--- src/rtl/wseq_pkg.sv ---
// ============================================================================
// Module : wseq_pkg
// Brief  : Shared mode codes and FSM state type for the wave sequencer.
// Rev    : 1.0
// ============================================================================
`default_nettype none

package wseq_pkg;

    localparam logic [2:0] WSEQ_MODE_TRI_ALT  = 3'd0;
    localparam logic [2:0] WSEQ_MODE_SINE     = 3'd1;
    localparam logic [2:0] WSEQ_MODE_SQUARE   = 3'd2;
    localparam logic [2:0] WSEQ_MODE_TRIANGLE = 3'd3;
    localparam logic [2:0] WSEQ_MODE_SAW      = 3'd4;
    localparam logic [2:0] WSEQ_MODE_ABS_SINE = 3'd5;
    localparam logic [2:0] WSEQ_MODE_SINE_ALT = 3'd6;
    localparam logic [2:0] WSEQ_MODE_IDLE     = 3'd7;

    typedef enum logic [1:0] {
        IDLE = 2'd0,
        GAP  = 2'd1,
        RUN  = 2'd2,
        FIN  = 2'd3
    } wseq_state_e;

endpackage

`default_nettype wire

--- src/rtl/wseq_table.sv ---
// ============================================================================
// Module : wseq_table
// Brief  : DEPTH x (mode, length) register file; sync write, async read.
// Rev    : 1.0
// ============================================================================
`default_nettype none

module wseq_table
    import wseq_pkg::*;
#(
    parameter int DEPTH = 8,
    parameter int LEN_W = 16,
    parameter int IDX_W = $clog2(DEPTH)
) (
    input  logic             clk,
    input  logic             rst_n,
    input  logic             wr_en,
    input  logic [IDX_W-1:0] wr_addr,
    input  logic [2:0]       wr_mode,
    input  logic [LEN_W-1:0] wr_len,
    input  logic [IDX_W-1:0] rd_addr,
    output logic [2:0]       rd_mode,
    output logic [LEN_W-1:0] rd_len
);

    logic [2:0]       r_mode [DEPTH];
    logic [LEN_W-1:0] r_len  [DEPTH];

    // Cleared entries read as a zero-length idle segment, so they are skipped.
    always_ff @(posedge clk) begin
        if (!rst_n) begin
            for (int i = 0; i < DEPTH; i++) begin
                r_mode[i] <= WSEQ_MODE_IDLE;
                r_len[i]  <= '0;
            end
        end else if (wr_en) begin
            r_mode[wr_addr] <= wr_mode;
            r_len[wr_addr]  <= wr_len;
        end
    end

    assign rd_mode = r_mode[rd_addr];
    assign rd_len  = r_len[rd_addr];

endmodule

`default_nettype wire

--- src/rtl/wave_sequencer.sv ---
// ============================================================================
// Module : wave_sequencer
// Brief  : Plays a table of (mode, length) segments onto the generator select,
//          with one idle-code cycle between segments. WSEQ_LOOP_EN adds `loop`.
// Rev    : 1.0
// ============================================================================
`default_nettype none

module wave_sequencer
    import wseq_pkg::*;
#(
    parameter int DEPTH = 8,
    parameter int LEN_W = 16,
    parameter int IDX_W = $clog2(DEPTH)
) (
    input  logic             clk,
    input  logic             rst_n,
    input  logic             wr_en,
    input  logic [IDX_W-1:0] wr_addr,
    input  logic [2:0]       wr_mode,
    input  logic [LEN_W-1:0] wr_len,
    output logic             wr_err,
    input  logic             start,
    input  logic             stop,
    input  logic [IDX_W:0]   seg_cnt,
`ifdef WSEQ_LOOP_EN
    input  logic             loop,
`endif
    output logic [2:0]       status,
    output logic [IDX_W-1:0] seg_idx,
    output logic             seg_first,
    output logic             busy,
    output logic             done
);

    localparam logic [IDX_W:0] c_depth = (IDX_W+1)'(DEPTH);

    wseq_state_e      r_state, w_state_nx;
    logic [IDX_W:0]   r_count, w_count_nx, w_cnt_clamp;
    logic [LEN_W-1:0] r_len_cnt, w_len_cnt_nx;
    logic [IDX_W-1:0] w_idx_nx;
    logic [2:0]       w_rd_mode, w_status_nx;
    logic [LEN_W-1:0] w_rd_len;
    logic             w_loop, w_last_seg, w_seg_end;

`ifdef WSEQ_LOOP_EN
    assign w_loop = loop;
`else
    assign w_loop = 1'b0;
`endif

    wseq_table #(
        .DEPTH (DEPTH),
        .LEN_W (LEN_W),
        .IDX_W (IDX_W)
    ) u_table (
        .clk     (clk),
        .rst_n   (rst_n),
        .wr_en   (wr_en && (r_state == IDLE)),
        .wr_addr (wr_addr),
        .wr_mode (wr_mode),
        .wr_len  (wr_len),
        .rd_addr (seg_idx),
        .rd_mode (w_rd_mode),
        .rd_len  (w_rd_len)
    );

    assign w_cnt_clamp = (seg_cnt > c_depth) ? c_depth : seg_cnt;
    assign w_last_seg  = (({1'b0, seg_idx} + 1'b1) == r_count);

    always_comb begin
        w_state_nx   = r_state;
        w_idx_nx     = seg_idx;
        w_count_nx   = r_count;
        w_len_cnt_nx = r_len_cnt;
        w_seg_end    = 1'b0;
        case (r_state)
            IDLE: begin
                if (start && !stop) begin
                    w_count_nx = w_cnt_clamp;
                    w_idx_nx   = '0;
                    w_state_nx = (w_cnt_clamp == '0) ? FIN : GAP;
                end
            end
            GAP: begin
                if (stop) begin
                    w_state_nx = IDLE;
                    w_idx_nx   = '0;
                end else if (w_rd_len != '0) begin
                    w_state_nx   = RUN;
                    w_len_cnt_nx = w_rd_len;
                end else begin
                    w_seg_end = 1'b1;
                end
            end
            RUN: begin
                if (stop) begin
                    w_state_nx = IDLE;
                    w_idx_nx   = '0;
                end else begin
                    w_len_cnt_nx = r_len_cnt - 1'b1;
                    w_seg_end    = (r_len_cnt == LEN_W'(1));
                end
            end
            FIN: begin
                w_state_nx = IDLE;
                w_idx_nx   = '0;
            end
            default: begin
                w_state_nx = IDLE;
                w_idx_nx   = '0;
            end
        endcase

        if (w_seg_end) begin
            if (!w_last_seg) begin
                w_idx_nx   = seg_idx + 1'b1;
                w_state_nx = GAP;
            end else if (w_loop) begin
                w_idx_nx   = '0;
                w_state_nx = GAP;
            end else begin
                w_state_nx = FIN;
            end
        end

        // RUN is only entered or held with an unchanged index, so the current read is valid.
        w_status_nx = (w_state_nx == RUN) ? w_rd_mode : WSEQ_MODE_IDLE;
    end

    always_ff @(posedge clk) begin
        if (!rst_n) begin
            r_state   <= IDLE;
            r_count   <= '0;
            r_len_cnt <= '0;
            seg_idx   <= '0;
            status    <= WSEQ_MODE_IDLE;
            seg_first <= 1'b0;
            busy      <= 1'b0;
            done      <= 1'b0;
            wr_err    <= 1'b0;
        end else begin
            r_state   <= w_state_nx;
            r_count   <= w_count_nx;
            r_len_cnt <= w_len_cnt_nx;
            seg_idx   <= w_idx_nx;
            status    <= w_status_nx;
            seg_first <= (w_state_nx == RUN) && (r_state == GAP);
            busy      <= (w_state_nx != IDLE);
            done      <= (w_state_nx == FIN);
            wr_err    <= wr_en && (r_state != IDLE);
        end
    end

endmodule

`default_nettype wire

--- config.mk ---
export PLATFORM = asap7
export DESIGN_NAME = wave_sequencer
export DESIGN_NICKNAME = d
export VERILOG_FILES = /design/src/rtl/wseq_pkg.sv /design/src/rtl/wseq_table.sv /design/src/rtl/wave_sequencer.sv
export SDC_FILE = /design/constraint.sdc
export NUM_CORES = 1
export LEC_CHECK = 0
export ABC_AREA = 1
export BUFFER_PORTS_ARGS = -buffer_cell BUFx2_ASAP7_75t_R
export CORE_MARGIN = 2.5
export CORE_UTILIZATION = 65
export CORNER = BC
export CTS_CLUSTER_SIZE = 12
export DETAILED_ROUTE_END_ITERATION = 10
export GPL_TIMING_DRIVEN = 0
export PLACE_DENSITY_LB_ADDON = 0.15
export RECOVER_POWER = 25
export SLEW_MARGIN = 20
export SYNTH_ARGS = -nofsm -noshare
export SYNTH_HDL_FRONTEND = slang
export SYNTH_HIERARCHICAL = 1
export SYNTH_MINIMUM_KEEP_SIZE = 0
export SYNTH_SLANG_ARGS = --single-unit
--- constraint.sdc ---
# times in ps, capacitances in fF
create_clock -name clk -period 590 [get_ports clk]
set_clock_uncertainty 5 [all_clocks]
set_input_delay 147.5 -clock clk [delete_from_list [all_inputs] [get_ports clk]]
set_output_delay 147.5 -clock clk [all_outputs]
set_load 1 [all_outputs]
# --- Word-level counts from Yosys, hierarchy flattened ---
# Memory sizes are Yosys's and may differ from the RTL's. A register that Yosys moved wholly into a read port is not among the register bits.
# Index checks and enable logic that the tools add are counted.
totals:
  ram_bits: 152
  memories: 2
  output_inout_bits: 10
  regBits: 29
  elab_cells: 75
classes:
  reduce_logical: 18
  n_addsub: 3
  muxes: 33
  n_lt_le_gt_ge: 1
  eq_ne: 10
memory_table:
  columns: ["name", "words", "width", "rd", "rd_ports_with_merged_regs", "wr", "line_no", "rtl"]
  rows:
  - ["u_table.r_len", 8, 16, 1, 1, 8, "wseq_table.sv:27", "logic [LEN_W-1:0] r_len [DEPTH];"]
  - ["u_table.r_mode", 8, 3, 1, 1, 8, "wseq_table.sv:26", "logic [2:0] r_mode [DEPTH];"]
ops:
  columns: ["cell", "n"]
  rows:
  - ["$mux 16", 4]
  - ["$pmux 16 s2", 1]
  - ["$mux 3", 8]
  - ["$eq 16x1->1 const B", 1]
  - ["$reduce_bool 16->1", 1]
  - ["$reduce_or 16->1", 1]
  - ["$sub 16x1->16 const B", 1]
  - ["$mux 2", 7]
  - ["$mux 1", 9]
  - ["$pmux 3 s3", 1]
  - ["$eq 2x2->1 const B", 4]
  - ["$pmux 2 s4", 1]
  - ["$ne 2x2->1 const B", 3]
  - ["$reduce_bool 2->1", 3]
  - ["$add 3x1->4 const B", 1]
  - ["$eq 4x4->1", 1]
  - ["$gt 4x4->1 const B", 1]
  - ["$logic_and 1x1->1", 4]
  - ["$logic_not 4->1", 1]
  - ["$mux 4", 1]
  - ["$reduce_and 2->1", 2]
  - ["$reduce_and 4->1", 1]
  - ["$add 3x1->3 const B", 1]
  - ["$reduce_or 3->1", 1]
  - ["other kinds (5)", 6]

# --- Depth between registers and ports, before layout ---
# Gate-level depths: netlist of run 1.
depth:
  ltp_word: 10
  ltp_mapped: 17

# --- By module ---
# The synthesis of run 1 kept the hierarchy.
modules_own_cells:
  columns: ["mod", "seq_area_each_um2", "n_inst", "cells_per_inst", "area_each_um2"]
  rows:
  - ["wseq_table", 44.323, 1, 957, 130.024]
  - ["wave_sequencer", 9.331, 1, 280, 33.199]

# --- Worst setup path before layout of run 1 ---
# Ideal clock, no wire load.
synth_path:
  path_type: "reg-to-reg"
  start: "register seg_idx[1] (netlist name)"
  end: "register r_len_cnt[2]"
  stages_incl_launch_ff: 18
  setup_slack_ps: 258.1
  setup_ps: 15.1
  n_path_buf: 4
  arrival_ps: 311.8
  required_time_ps: 569.9
  synth_period_minus_slack_ps: 331.9
  cell_sequence: "DFFHQNx1 INVx1 BUFx2 BUFx2 BUFx2 OAI21x1 NOR2x1 OAI21x1 NAND2x1 NOR2x1 NAND2x1 NOR2x1 NAND3x1 NAND2x1 BUFx6f INVx3 OA21x2 OA21x2"
synth_lines:
  columns: ["element", "line_no", "rtl"]
  rows:
  - ["end signal, assigned", "wave_sequencer.sv:145", "r_len_cnt <= w_len_cnt_nx;"]
  - ["end, declared", "wave_sequencer.sv:40", "logic [LEN_W-1:0] r_len_cnt, w_len_cnt_nx;"]

==> results.sh, run 1 <==
export IMPL_synth_comb_area_leader="simple AND/OR/NAND/NOR gates"
export IMPL_num_io_pins=41
export IMPL_row_count=57
export IMPL_globalplace_congestion=0.5586
export IMPL_route_vias_total=10250
export IMPL_die_w_um=20.85
export IMPL_r2r_start="seg_idx[1]"
export IMPL_drtIter0Drc=142
export IMPL_cts_hold_buffers_added=0
export IMPL_netlist_top_cell_by_area="DFFHQNx1"
export IMPL_clk_latency_ps=68
export IMPL_synth_seq_cells=184
export IMPL_post_drt_wl_per_cell_um=2.231
export IMPL_cts_buffer_depth=2
export IMPL_reg2reg_depth=17
export IMPL_cts_htree_levels=4
export IMPL_cts_setup_buffers=0
export IMPL_ys_seq_area_share_pct=32.87
export IMPL_p_per_area_nw_per_um2=6686
export IMPL_hold_class="register to register"
export IMPL_slew_viol_final=0
export IMPL_required_ps=638
export IMPL_grt_start_max_net_pins=17
export IMPL_synth_xor_area_share_pct=0.8843
export IMPL_seqCellArea_um2=53.65
export IMPL_synth_simple_gate_area_share_pct=32.18
export IMPL_dieArea_um2=434.6
export IMPL_maxSlewHeadroom_pct=69.75
export IMPL_finalPower_w=0.001157
export IMPL_post_dp_hpwl_um=2448
export IMPL_layout_commonest_cell="OAI21x1"
export IMPL_r2r_end="r_len_cnt[1]"
export IMPL_cts_resized=0
export IMPL_outcome="complete, no violations"
export IMPL_arrival_ps=431
export IMPL_final_core_util_pct=71.32
export IMPL_grt_pass1_vias=9499
export IMPL_clockRootBuffer="BUFx4"
export IMPL_finalSetupViolCount=0
export IMPL_crit_path_end_kind="register"
export IMPL_nNetsFinal=1305
export IMPL_maxCapViolations=0
export IMPL_initial_core_util_pct=67.26
export IMPL_critPathLaunch="seg_idx[1]"
export IMPL_worstMarginPinSlew_ps=96.81
export IMPL_io_buffer_count=18
export IMPL_final_setup_tns_ps=0
export IMPL_synth_area_leaders="DFFHQNx1 33%, OAI21x1 16%, NAND3x1 13%, AOI21x1 5.8%, NAND2x1 5.2%"
export IMPL_drive_gt1_share_pct=22.14
export IMPL_first_pass_iters=4
export IMPL_viasPerCell=7.316
export IMPL_synthToLayoutAreaGrowth_pct=6.038
export IMPL_fin_crit_sh_pct=64.92
export IMPL_rsz0062_at_grt="false"
export IMPL_r2r_slack_ps=207
export IMPL_fmax_mhz=2611
export IMPL_yosysTopAreaCellShare_pct=32.87
export IMPL_diodes=0
export IMPL_cts_tree="built"
export IMPL_clock_sinks=184
export IMPL_clkTransAtPathRegs_ps=15
export IMPL_grt_pass1_wl_um=4898
export IMPL_syn_cell_area_um2=163.2
export IMPL_n_fill_cell=1268
export IMPL_numCtsBuffers=17
export IMPL_synth_fp_nets=1268
export IMPL_final_hold_viol_count=0
export IMPL_startpoint_type="register"
export IMPL_netlist_instances=1237
export IMPL_grt_overflow_total=0
export IMPL_wirelength_um=3126
export IMPL_ys_warn_count=33
export IMPL_postRouteAntennaNets=0
export IMPL_avgSynthCellArea_um2=0.1320
export IMPL_final_cell_mix="220 x OAI21x1, 184 x DFFHQNx1, 145 x INVx1, 138 x NAND3x1, 97 x NAND2x1"
export IMPL_grtUsageTotal_pct=8.813
export IMPL_fp_dieH_um=20.85
export IMPL_core_area_um2=242.7
export IMPL_critPathCapture="r_len_cnt[1]"
export IMPL_vdd_drop_max_uv=2684
export IMPL_path_max_fanout=10
export IMPL_p_leak_nw=112.8
export IMPL_synth_compound_area_share_pct=24.04
export IMPL_layout_min_cycle_time_ps=383.0
export IMPL_synth_fa_ha_area_share_pct=0
export IMPL_ys_types=36
export IMPL_drc=0
export IMPL_multi_input_area_um2=93.02
export IMPL_crit_type="register to register"
[how the worst min path moves through the flow]
| stage | from | to | slack (ps) | cells past startpoint |
|---|---|---|---|---|
| after floorplan | u_table/r_len[2][10] | u_table/r_len[2][10] | 29 | 1 |
| after global placement | u_table/r_len[2][5] | u_table/r_len[2][5] | 29 | 1 |
| after detailed placement | u_table/r_len[6][13] | u_table/r_len[6][13] | 30 | 1 |
| after CTS | u_table/r_len[6][13] | u_table/r_len[6][13] | 30 | 1 |
| after global routing | u_table/r_len[2][1] | u_table/r_len[2][1] | 30 | 1 |
| final | u_table/r_len[2][7] | u_table/r_len[2][7] | 30 | 1 |
[area by class of cell]
type | count | area share (%)
Buffer | 94 | 4.928
Clock buffer | 26 | 2.915
Clock inverter | 6 | 0.3370
Inverter | 163 | 4.397
Multi-Input combinational cell | 796 | 53.74
Sequential cell | 184 | 31.00
Tap cell | 114 | 1.921
Timing Repair Buffer | 18 | 0.7582
[power breakdown]
part	internal (W)	switching, W	total, W
registers	0.000492	0.0000114	0.000503
logic	0.0000753	0.000151	0.000227
clock network	0.000243	0.000185	0.000427
[stage by stage]
stage	instance area, um^2	hold slack, ps	worst slack (ps)	cells
2_1_floorplan	163.2	28.71	258.1	1237
3_5_place_dp	167.9	29.63	209.8	1369
6_report	173.1	29.57	207.0	1401
3_3_place_gp	167.9	29.29	212.3	1369
4_1_cts	173.5	29.86	212.0	1401
5_1_grt	173.1	30.28	196.1	1401
[routing by layer]
layer	routed length (um)	vias up	share of wire (%)	track usage, %
M5	88	0	2.8	2.178
M4	254	49	8.1	1.572
M6	0	0	0	0
M2	1214	5689	39	20.14
M7	0	-	0	0
M3	1568	440	50	18.58
M1	-	4072	-	-
[cell families (layout without fill, tap and decap cells)]
| group | after synthesis | in the layout |
|---|---|---|
| AOI/OAI and AO/OA | 343 | 343 |
| DFF | 184 | 184 |
| xor gates and xnor gates | 9 | 9 |
| buffers and inverters | 257 | 307 |
| and+or+nand+nor | 444 | 444 |
[flip-flops by register name, summed over array words and instances, names as in the netlist]
signal and count:
seg_idx 3, busy 1, r_state 2, done 1
r_len_cnt 16, u_table/r_mode 24, u_table/r_len 128, seg_first 1
r_count 4, status 3, wr_err 1
[worst max-delay path: stages, from the launching register on]
cell and delay, ps:
DFFHQNx1 45, INVx1 15, BUFx2 25, BUFx2 30
BUFx2 38, OAI21x1 11, NOR2x1 11, OAI21x1 9
NAND2x1 23, NOR2x1 12, NAND2x1 12, NOR2x1 19
NAND3x1 26, NAND2x1 14, BUFx6f 21, INVx3 12
OA21x2 18, OA21x2 15
[cell usage after synthesis]
library cell	n
NAND2x1	97
AO22x1	3
OA21x2	12
INVx5	1
BUFx4	5
AOI21x1	81
INVx2	9
NAND3x1	137
BUFx6f	19
AND4x1	1
XNOR2x2	1
DFFHQNx1	184
XOR2x2	8
AOI211x1	1
BUFx3	8
NOR3x1	25
OR3x1	1
AND3x1	11
NAND3x2	1
NOR3x2	3
AO21x1	24
INVx1	141
AND2x2	60
OR5x1	1
NOR2x2	14
NOR2x1	67
OAI21x1	220
BUFx5	1
INVx4	4
NAND2x2	3
OA211x2	2
BUFx4f	2
INVx3	8
OR4x1	2
OR2x2	21
BUFx2	59
Power figures use the tool's default switching activity.
==> inputs of run 2 (changes only) <==
--- a/config.mk
+++ b/config.mk
@@ -5,10 +5,10 @@
 export SDC_FILE = /design/constraint.sdc
 export NUM_CORES = 1
 export LEC_CHECK = 0
-export ABC_AREA = 1
+export ABC_AREA = 0
 export BUFFER_PORTS_ARGS = -buffer_cell BUFx2_ASAP7_75t_R
 export CORE_MARGIN = 2.5
-export CORE_UTILIZATION = 65
+export CORE_UTILIZATION = 62
 export CORNER = BC
 export CTS_CLUSTER_SIZE = 12
 export DETAILED_ROUTE_END_ITERATION = 10
==> constraint.sdc (replaced) <==
# times in ps, capacitances in fF
create_clock -name clk -period 400 [get_ports clk]
set_clock_uncertainty 5 [all_clocks]
set_input_delay 100 -clock clk [delete_from_list [all_inputs] [get_ports clk]]
set_output_delay 100 -clock clk [all_outputs]
set_load 1 [all_outputs]
==> results.sh, run 2 <==
export IMPL_ys_warn_count=33
export IMPL_grt_start_max_net_pins=18
export IMPL_slowest_stage="OR5x2"
export IMPL_diodes=0
export IMPL_core_area_um2=210.2
export IMPL_fin_crit_sh_pct=97.36
export IMPL_clkTransAtPathRegs_ps=14
export IMPL_grt_pass1_wl_um=4546
export IMPL_first_pass_iters=4
export IMPL_yosysTopAreaCellShare_pct=39.79
export IMPL_m4WireLength_um=428
export IMPL_synth_comb_area_leader="simple AND/OR/NAND/NOR gates"
export IMPL_critical_path_buf_inv_count=3
export IMPL_netlist_top_cell_by_area="DFFHQNx1"
export IMPL_crit_top_cell="OR4x1"
export IMPL_clockRootBuffer="BUFx4"
export IMPL_wirelength_um=2991
export IMPL_final_hold_viol_count=0
export IMPL_layout_commonest_cell="DFFHQNx1"
export IMPL_avgSynthCellArea_um2=0.1217
export IMPL_p_per_area_nw_per_um2=10540
export IMPL_maxCapViolations=0
export IMPL_synth_common_cells="184 x DFFHQNx1, 175 x AND3x1, 171 x INVx1"
export IMPL_synth_area_leaders="DFFHQNx1 40%, AND3x1 11%, AO21x1 8.6%, OA211x2 6.9%, NAND2x1 5.6%"
export IMPL_postRouteAntennaNets=0
export IMPL_final_cell_mix="184 x DFFHQNx1, 176 x AND3x1, 170 x INVx1, 133 x AO21x1, 87 x NAND2x1"
export IMPL_cts_htree_levels=4
export IMPL_globalplace_congestion=0.5778
export IMPL_ys_seq_area_share_pct=39.79
export IMPL_syn_cell_area_um2=134.8
export IMPL_critPathMaxStageDelay_ps=51
export IMPL_wl_m2_um=1100
export IMPL_drtIter0Drc=251
export IMPL_grt_overflow_total=0
export IMPL_postPlaceCellArea_um2=140.6
export IMPL_synth_simple_gate_area_share_pct=25.11
export IMPL_arrival_ps=444
export IMPL_synth_xor_area_share_pct=0.4866
export IMPL_crit_type="register to register"
export IMPL_grtUsageTotal_pct=9.025
export IMPL_cts_tree="built"
export IMPL_p_leak_nw=112.0
export IMPL_ys_types=46
export IMPL_vdd_drop_max_uv=4972
export IMPL_fmax_mhz=2568
export IMPL_slew_viol_final=0
export IMPL_crit_path_end_kind="register"
export IMPL_dpl_cell_count=1251
export IMPL_cts_buffer_depth=2
export IMPL_netlist_instances=1108
export IMPL_layout_min_cycle_time_ps=389.5
export IMPL_async_flop_share_pct=0
export IMPL_synth_most_common_cell="DFFHQNx1"
export IMPL_clock_sinks=184
export IMPL_reg_top3="u_table/r_len (128), u_table/r_mode (24), r_len_cnt (16)"
export IMPL_cts_hold_buffers_added=0
export IMPL_nNetsFinal=1196
export IMPL_initial_core_util_pct=64.15
export IMPL_multi_input_area_um2=65.30
export IMPL_post_dp_hpwl_um=2183
export IMPL_synth_fp_nets=1139
export IMPL_final_core_util_pct=70.22
export IMPL_drive_gt1_share_pct=26.57
export IMPL_synthToLayoutAreaGrowth_pct=9.461
export IMPL_viasPerCell=7.774
export IMPL_clk_latency_ps=65
export IMPL_grt_pass1_vias=8840
export IMPL_rsz0062_at_grt="false"
export IMPL_m3_length_um=1407
export IMPL_maxSlewHeadroom_pct=74.94
export IMPL_required_ps=455
export IMPL_worstPathCellList="INVx1, NOR2x2, BUFx2, OA211x2, OR4x1, OR4x1, OR5x2, NAND2x2, BUFx3, NAND2x1, OR2x2, AND3x1"
export IMPL_row_count=53
export IMPL_finalSetupViolCount=0
export IMPL_startpoint_type="register"
export IMPL_synth_compound_area_share_pct=22.78
export IMPL_critPathTopFamily="simple AND/OR/NAND/NOR gates"
export IMPL_post_drt_wl_per_cell_um=2.329
export IMPL_die_w_um=19.75
export IMPL_synth_seq_cells=184
export IMPL_fin_area_um2=147.6
export IMPL_fp_dieH_um=19.75
export IMPL_path_max_fanout=10
export IMPL_seqCellArea_um2=53.65
export IMPL_largest_reg_flops=128
export IMPL_instances_no_fill=1284
export IMPL_n_fill_cell=1126
export IMPL_route_vias_total=9982
export IMPL_num_io_pins=41
export IMPL_drc=0
export IMPL_ys_flop_type="DFFHQNx1"
export IMPL_final_setup_tns_ps=0
export IMPL_io_buffer_count=37
export IMPL_worstMarginPinSlew_ps=80.19
export IMPL_hold_class="primary input to register"
export IMPL_outcome="complete, no violations"
export IMPL_numCtsBuffers=17
export IMPL_synth_fa_ha_area_share_pct=0.09732
export IMPL_dieArea_um2=389.9
export IMPL_regMostFlops="u_table/r_len"
==> run 2: cell count changes after synthesis, moves of 30 or more <==
cell / previous run / this run
NOR2x1: 67 / 13
NAND3x1: 137 / 1
AND3x1: 11 / 175
OA211x2: 2 / 80
INVx1: 141 / 171
AO21x1: 24 / 133
AOI21x1: 81 / 28
AND2x2: 60 / 21
OAI21x1: 220 / 6
==> run 2: worst paths after layout <==
path / depth (start not counted) / endpoint / from / slack [ps]
worst max-delay path: 12 / r_state[1] / seg_idx[2] / 11
worst min-delay path: 2 / wr_err / wr_en / 41
worst max register to register: 12 / r_state[1] / seg_idx[2] / 11
worst min register to register: 2 / u_table/r_mode[0][2] / u_table/r_mode[0][2] / 45
==> run 2: metal layers <==
metal	share of wire (%)	vias up	track usage, %
M7	0	-	0
M6	0	0	0
M5	1.8	0	1.683
M4	14	44	3.521
M3	47	754	17.67
M2	37	5296	20.96
M1	-	3888	-
==> run 2: cell families after synthesis <==
kind of cell             after synthesis
AO/OA/AOI/OAI                        297
flip-flops                           184
adder cells (fa/ha/maj)                1
XOR/XNOR                               4
buffers and inverters                256
AND/OR/NAND/NOR                      366
==> run 2: through the flow <==
| stage | setup WS [ps] | power (W) | hold WS (ps) |
|---|---|---|---|
| global route | 0.9420 | 0.001580 | 38.65 |
| CTS | 2.184 | 0.001556 | 40.39 |
| global placement | -5.526 | 0.0008852 | 43.61 |
| detailed placement | -6.916 | 0.0008858 | 44.30 |
| floorplan | 42.27 | 0.0008555 | 42.79 |
| finish | 10.55 | 0.001555 | 41.00 |
==> run 2: cell type report <==
| type | instances | area share [%] |
|---|---|---|
| multi-input combinational | 668 | 44.25 |
| sequential | 184 | 36.35 |
| buffer | 81 | 5.295 |
| inverter | 175 | 5.275 |
| clock buffer | 23 | 3.596 |
| tap | 106 | 2.094 |
| timing repair buffer | 38 | 1.887 |
| clock inverter | 9 | 1.255 |
==> run 2: worst reg2reg max path: stages (launching register included) <==
cell      delay (ps)
DFFHQNx1          45
INVx1             36
NOR2x2            31
BUFx2             31
OA211x2           33
OR4x1             38
OR4x1             31
OR5x2             51
NAND2x2           24
BUFx3             20
NAND2x1            8
OR2x2             18
AND3x1            13
==> run 2: power by group <==
part / switching, W / internal [W] / leakage, nW
combinational: 0.0000802 / 0.0000577 / 76.8
sequential: 0.00000943 / 0.000716 / 29.2
clock: 0.000294 / 0.000398 / 5.99
total: 0.000384 / 0.00117 / 112
==> run 2: repair_timing <==
| item | CTS | global route |
|---|---|---|
| pin swaps | 0 | 1 |
| resized for setup | 1 | 2 |
| setup endpoints to repair | 6 | 11 |
| setup buffers | 0 | 1 |
==> inputs of run 3 (changes only) <==
--- a/config.mk
+++ b/config.mk
@@ -5,10 +5,10 @@
 export SDC_FILE = /design/constraint.sdc
 export NUM_CORES = 1
 export LEC_CHECK = 0
-export ABC_AREA = 0
+export ABC_AREA = 1
 export BUFFER_PORTS_ARGS = -buffer_cell BUFx2_ASAP7_75t_R
 export CORE_MARGIN = 2.5
-export CORE_UTILIZATION = 62
+export CORE_UTILIZATION = 63
 export CORNER = BC
 export CTS_CLUSTER_SIZE = 12
 export DETAILED_ROUTE_END_ITERATION = 10
==> results.sh, run 3 (synthesized netlist as in run 1, its figures left out) <==
export IMPL_viasPerCell=7.235
export IMPL_wirelength_um=3097
export IMPL_worstPathCellList="INVx1, BUFx2, BUFx2, BUFx2, NAND2x1, AOI21x1, OAI21x1, NAND2x1, NOR2x1, NAND2x1, NOR2x1, NAND3x1, NAND2x1, BUFx6f, INVx3, OA21x2, OA21x2"
export IMPL_final_setup_tns_ps=0
export IMPL_clockRootBuffer="BUFx4"
export IMPL_clk_latency_ps=65
export IMPL_dieArea_um2=445.0
export IMPL_drive_gt1_share_pct=22.14
export IMPL_grt_pass1_wl_um=4847
export IMPL_grtUsageTotal_pct=8.359
export IMPL_cts_tree="built"
export IMPL_fmax_mhz=2620
export IMPL_regMostFlops="u_table/r_len"
export IMPL_grt_pass1_vias=9318
export IMPL_numCtsBuffers=17
export IMPL_die_w_um=21.10
export IMPL_final_cell_mix="220 x OAI21x1, 184 x DFFHQNx1, 145 x INVx1, 138 x NAND3x1, 97 x NAND2x1"
export IMPL_core_area_um2=251.2
export IMPL_m4_usage_pct=1.855
export IMPL_clock_sinks=184
export IMPL_io_buffer_count=18
export IMPL_finalPower_w=0.001702
export IMPL_hold_class="register to register"
export IMPL_grt_overflow_total=0
export IMPL_startpoint_type="register"
export IMPL_r2r_end="r_len_cnt[2]"
export IMPL_layout_commonest_cell="OAI21x1"
export IMPL_fp_dieH_um=21.10
export IMPL_row_count=58
export IMPL_p_per_area_nw_per_um2=9815
export IMPL_gr_usage_m3_pct=17.40
export IMPL_finalSetupViolCount=0
export IMPL_maxSlewHeadroom_pct=69.07
export IMPL_globalplace_congestion=0.5464
export IMPL_layout_min_cycle_time_ps=381.6
export IMPL_vdd_drop_max_uv=4451
export IMPL_crit_type="register to register"
export IMPL_cts_htree_levels=4
export IMPL_clkTransAtPathRegs_ps=14
export IMPL_required_ps=449
export IMPL_largest_reg_flops=128
export IMPL_drc=0
export IMPL_drtIter0Drc=129
export IMPL_reg_top3="u_table/r_len (128), u_table/r_mode (24), r_len_cnt (16)"
export IMPL_grt_start_max_net_pins=17
export IMPL_reg2reg_depth=17
export IMPL_first_pass_iters=3
export IMPL_r2r_start="seg_idx[1]"
export IMPL_cts_resized=0
export IMPL_nNetsFinal=1305
export IMPL_post_drt_wl_per_cell_um=2.207
export IMPL_maxCapViolations=0
export IMPL_r2r_slack_ps=18
export IMPL_critPathCapture="r_len_cnt[2]"
export IMPL_p_leak_nw=112.6
export IMPL_route_vias_total=10150
export IMPL_cts_hold_buffers_added=0
export IMPL_final_hold_viol_count=0
export IMPL_m2_usage_pct=19.12
export IMPL_worstMarginPinSlew_ps=98.98
export IMPL_critPathLaunch="seg_idx[1]"
export IMPL_diodes=0
export IMPL_path_max_fanout=10
export IMPL_crit_path_end_kind="register"
export IMPL_synthToLayoutAreaGrowth_pct=6.244
export IMPL_grt_busiest_layer="M2"
export IMPL_cts_buffer_depth=2
export IMPL_post_dp_hpwl_um=2433
export IMPL_postRouteAntennaNets=0
export IMPL_crit_top_cell="NAND2x1"
export IMPL_rsz0062_at_grt="false"
export IMPL_fin_crit_sh_pct=95.40
export IMPL_cts_setup_buffers=0
export IMPL_num_io_pins=41
export IMPL_initial_core_util_pct=64.99
export IMPL_slew_viol_final=0
export IMPL_arrival_ps=430
export IMPL_critPathMaxStageDelay_ps=45
export IMPL_outcome="complete, no violations"
export IMPL_slowest_stage="DFFHQNx1"
## run 3: cell count changes in the layout (fill, tap and decap cells not counted), sizes merged, moves of 35 or more
cell	previous run	this run
AND2	25	60
AND3	176	11
AO21	155	24
AOI21	28	81
NAND3	2	138
NOR2	13	81
OA211	80	2
OAI21	6	220
## run 3: metrics by stage
step | util, % | cell area, um^2 | std cells | worst slack [ps] | hold WS [ps]
floorplan | - | 163.2 | 1237 | 68.08 | 28.71
global placement | 66.86 | 167.9 | 1371 | 23.40 | 29.35
detailed placement | 66.86 | 167.9 | 1371 | 22.18 | 29.64
CTS | 69.24 | 173.9 | 1403 | 24.05 | 29.87
global route | 69.05 | 173.4 | 1403 | 6.733 | 30.25
finish | 69.05 | 173.4 | 1403 | 18.38 | 29.60
## run 3: worst max-delay path, delay by kind of cell (launching register included)
kind | cells | cell delay (ps)
buffers and inverters | 6 | 135
DFF | 1 | 45
and+or+nand+nor | 7 | 116
AOI/OAI and AO/OA | 4 | 57
## run 3: area by class of cell
| type | count | area (um^2) |
|---|---|---|
| Clock buffer | 22 | 4.622 |
| Clock inverter | 10 | 1.356 |
| Inverter | 163 | 7.611 |
| Multi-Input combinational cell | 796 | 93.02 |
| Timing Repair Buffer | 18 | 1.312 |
| Sequential cell | 184 | 53.65 |
| Buffer | 94 | 8.456 |
| Fill cell | 1370 | 77.74 |
| Tap cell | 116 | 3.383 |
## run 3: metal layers
metal	share of wire (%)	routed length, um
M3	51	1578
M4	8.1	250
M5	2.5	78
M6	0	0
M2	38	1190
M7	0	0
## run 3: power breakdown
part	internal (W)	switching [W]	leakage, nW
registers	0.000725	0.0000167	29.2
clock network	0.000343	0.000284	5.16
logic	0.000111	0.000223	78.2
total	0.00118	0.000523	113
## run 3: worst min path at each step
| stage | start | endpoint | slack [ps] | cells past startpoint |
|---|---|---|---|---|
| 2_1_floorplan | u_table/r_len[2][10] | u_table/r_len[2][10] | 29 | 1 |
| 3_3_place_gp | u_table/r_len[6][0] | u_table/r_len[6][0] | 29 | 1 |
| 3_5_place_dp | u_table/r_len[5][13] | u_table/r_len[5][13] | 30 | 1 |
| 4_1_cts | u_table/r_len[5][12] | u_table/r_len[5][12] | 30 | 1 |
| 5_1_grt | u_table/r_len[6][5] | u_table/r_len[6][5] | 30 | 1 |
| 6_report | u_table/r_len[6][5] | u_table/r_len[6][5] | 30 | 1 |
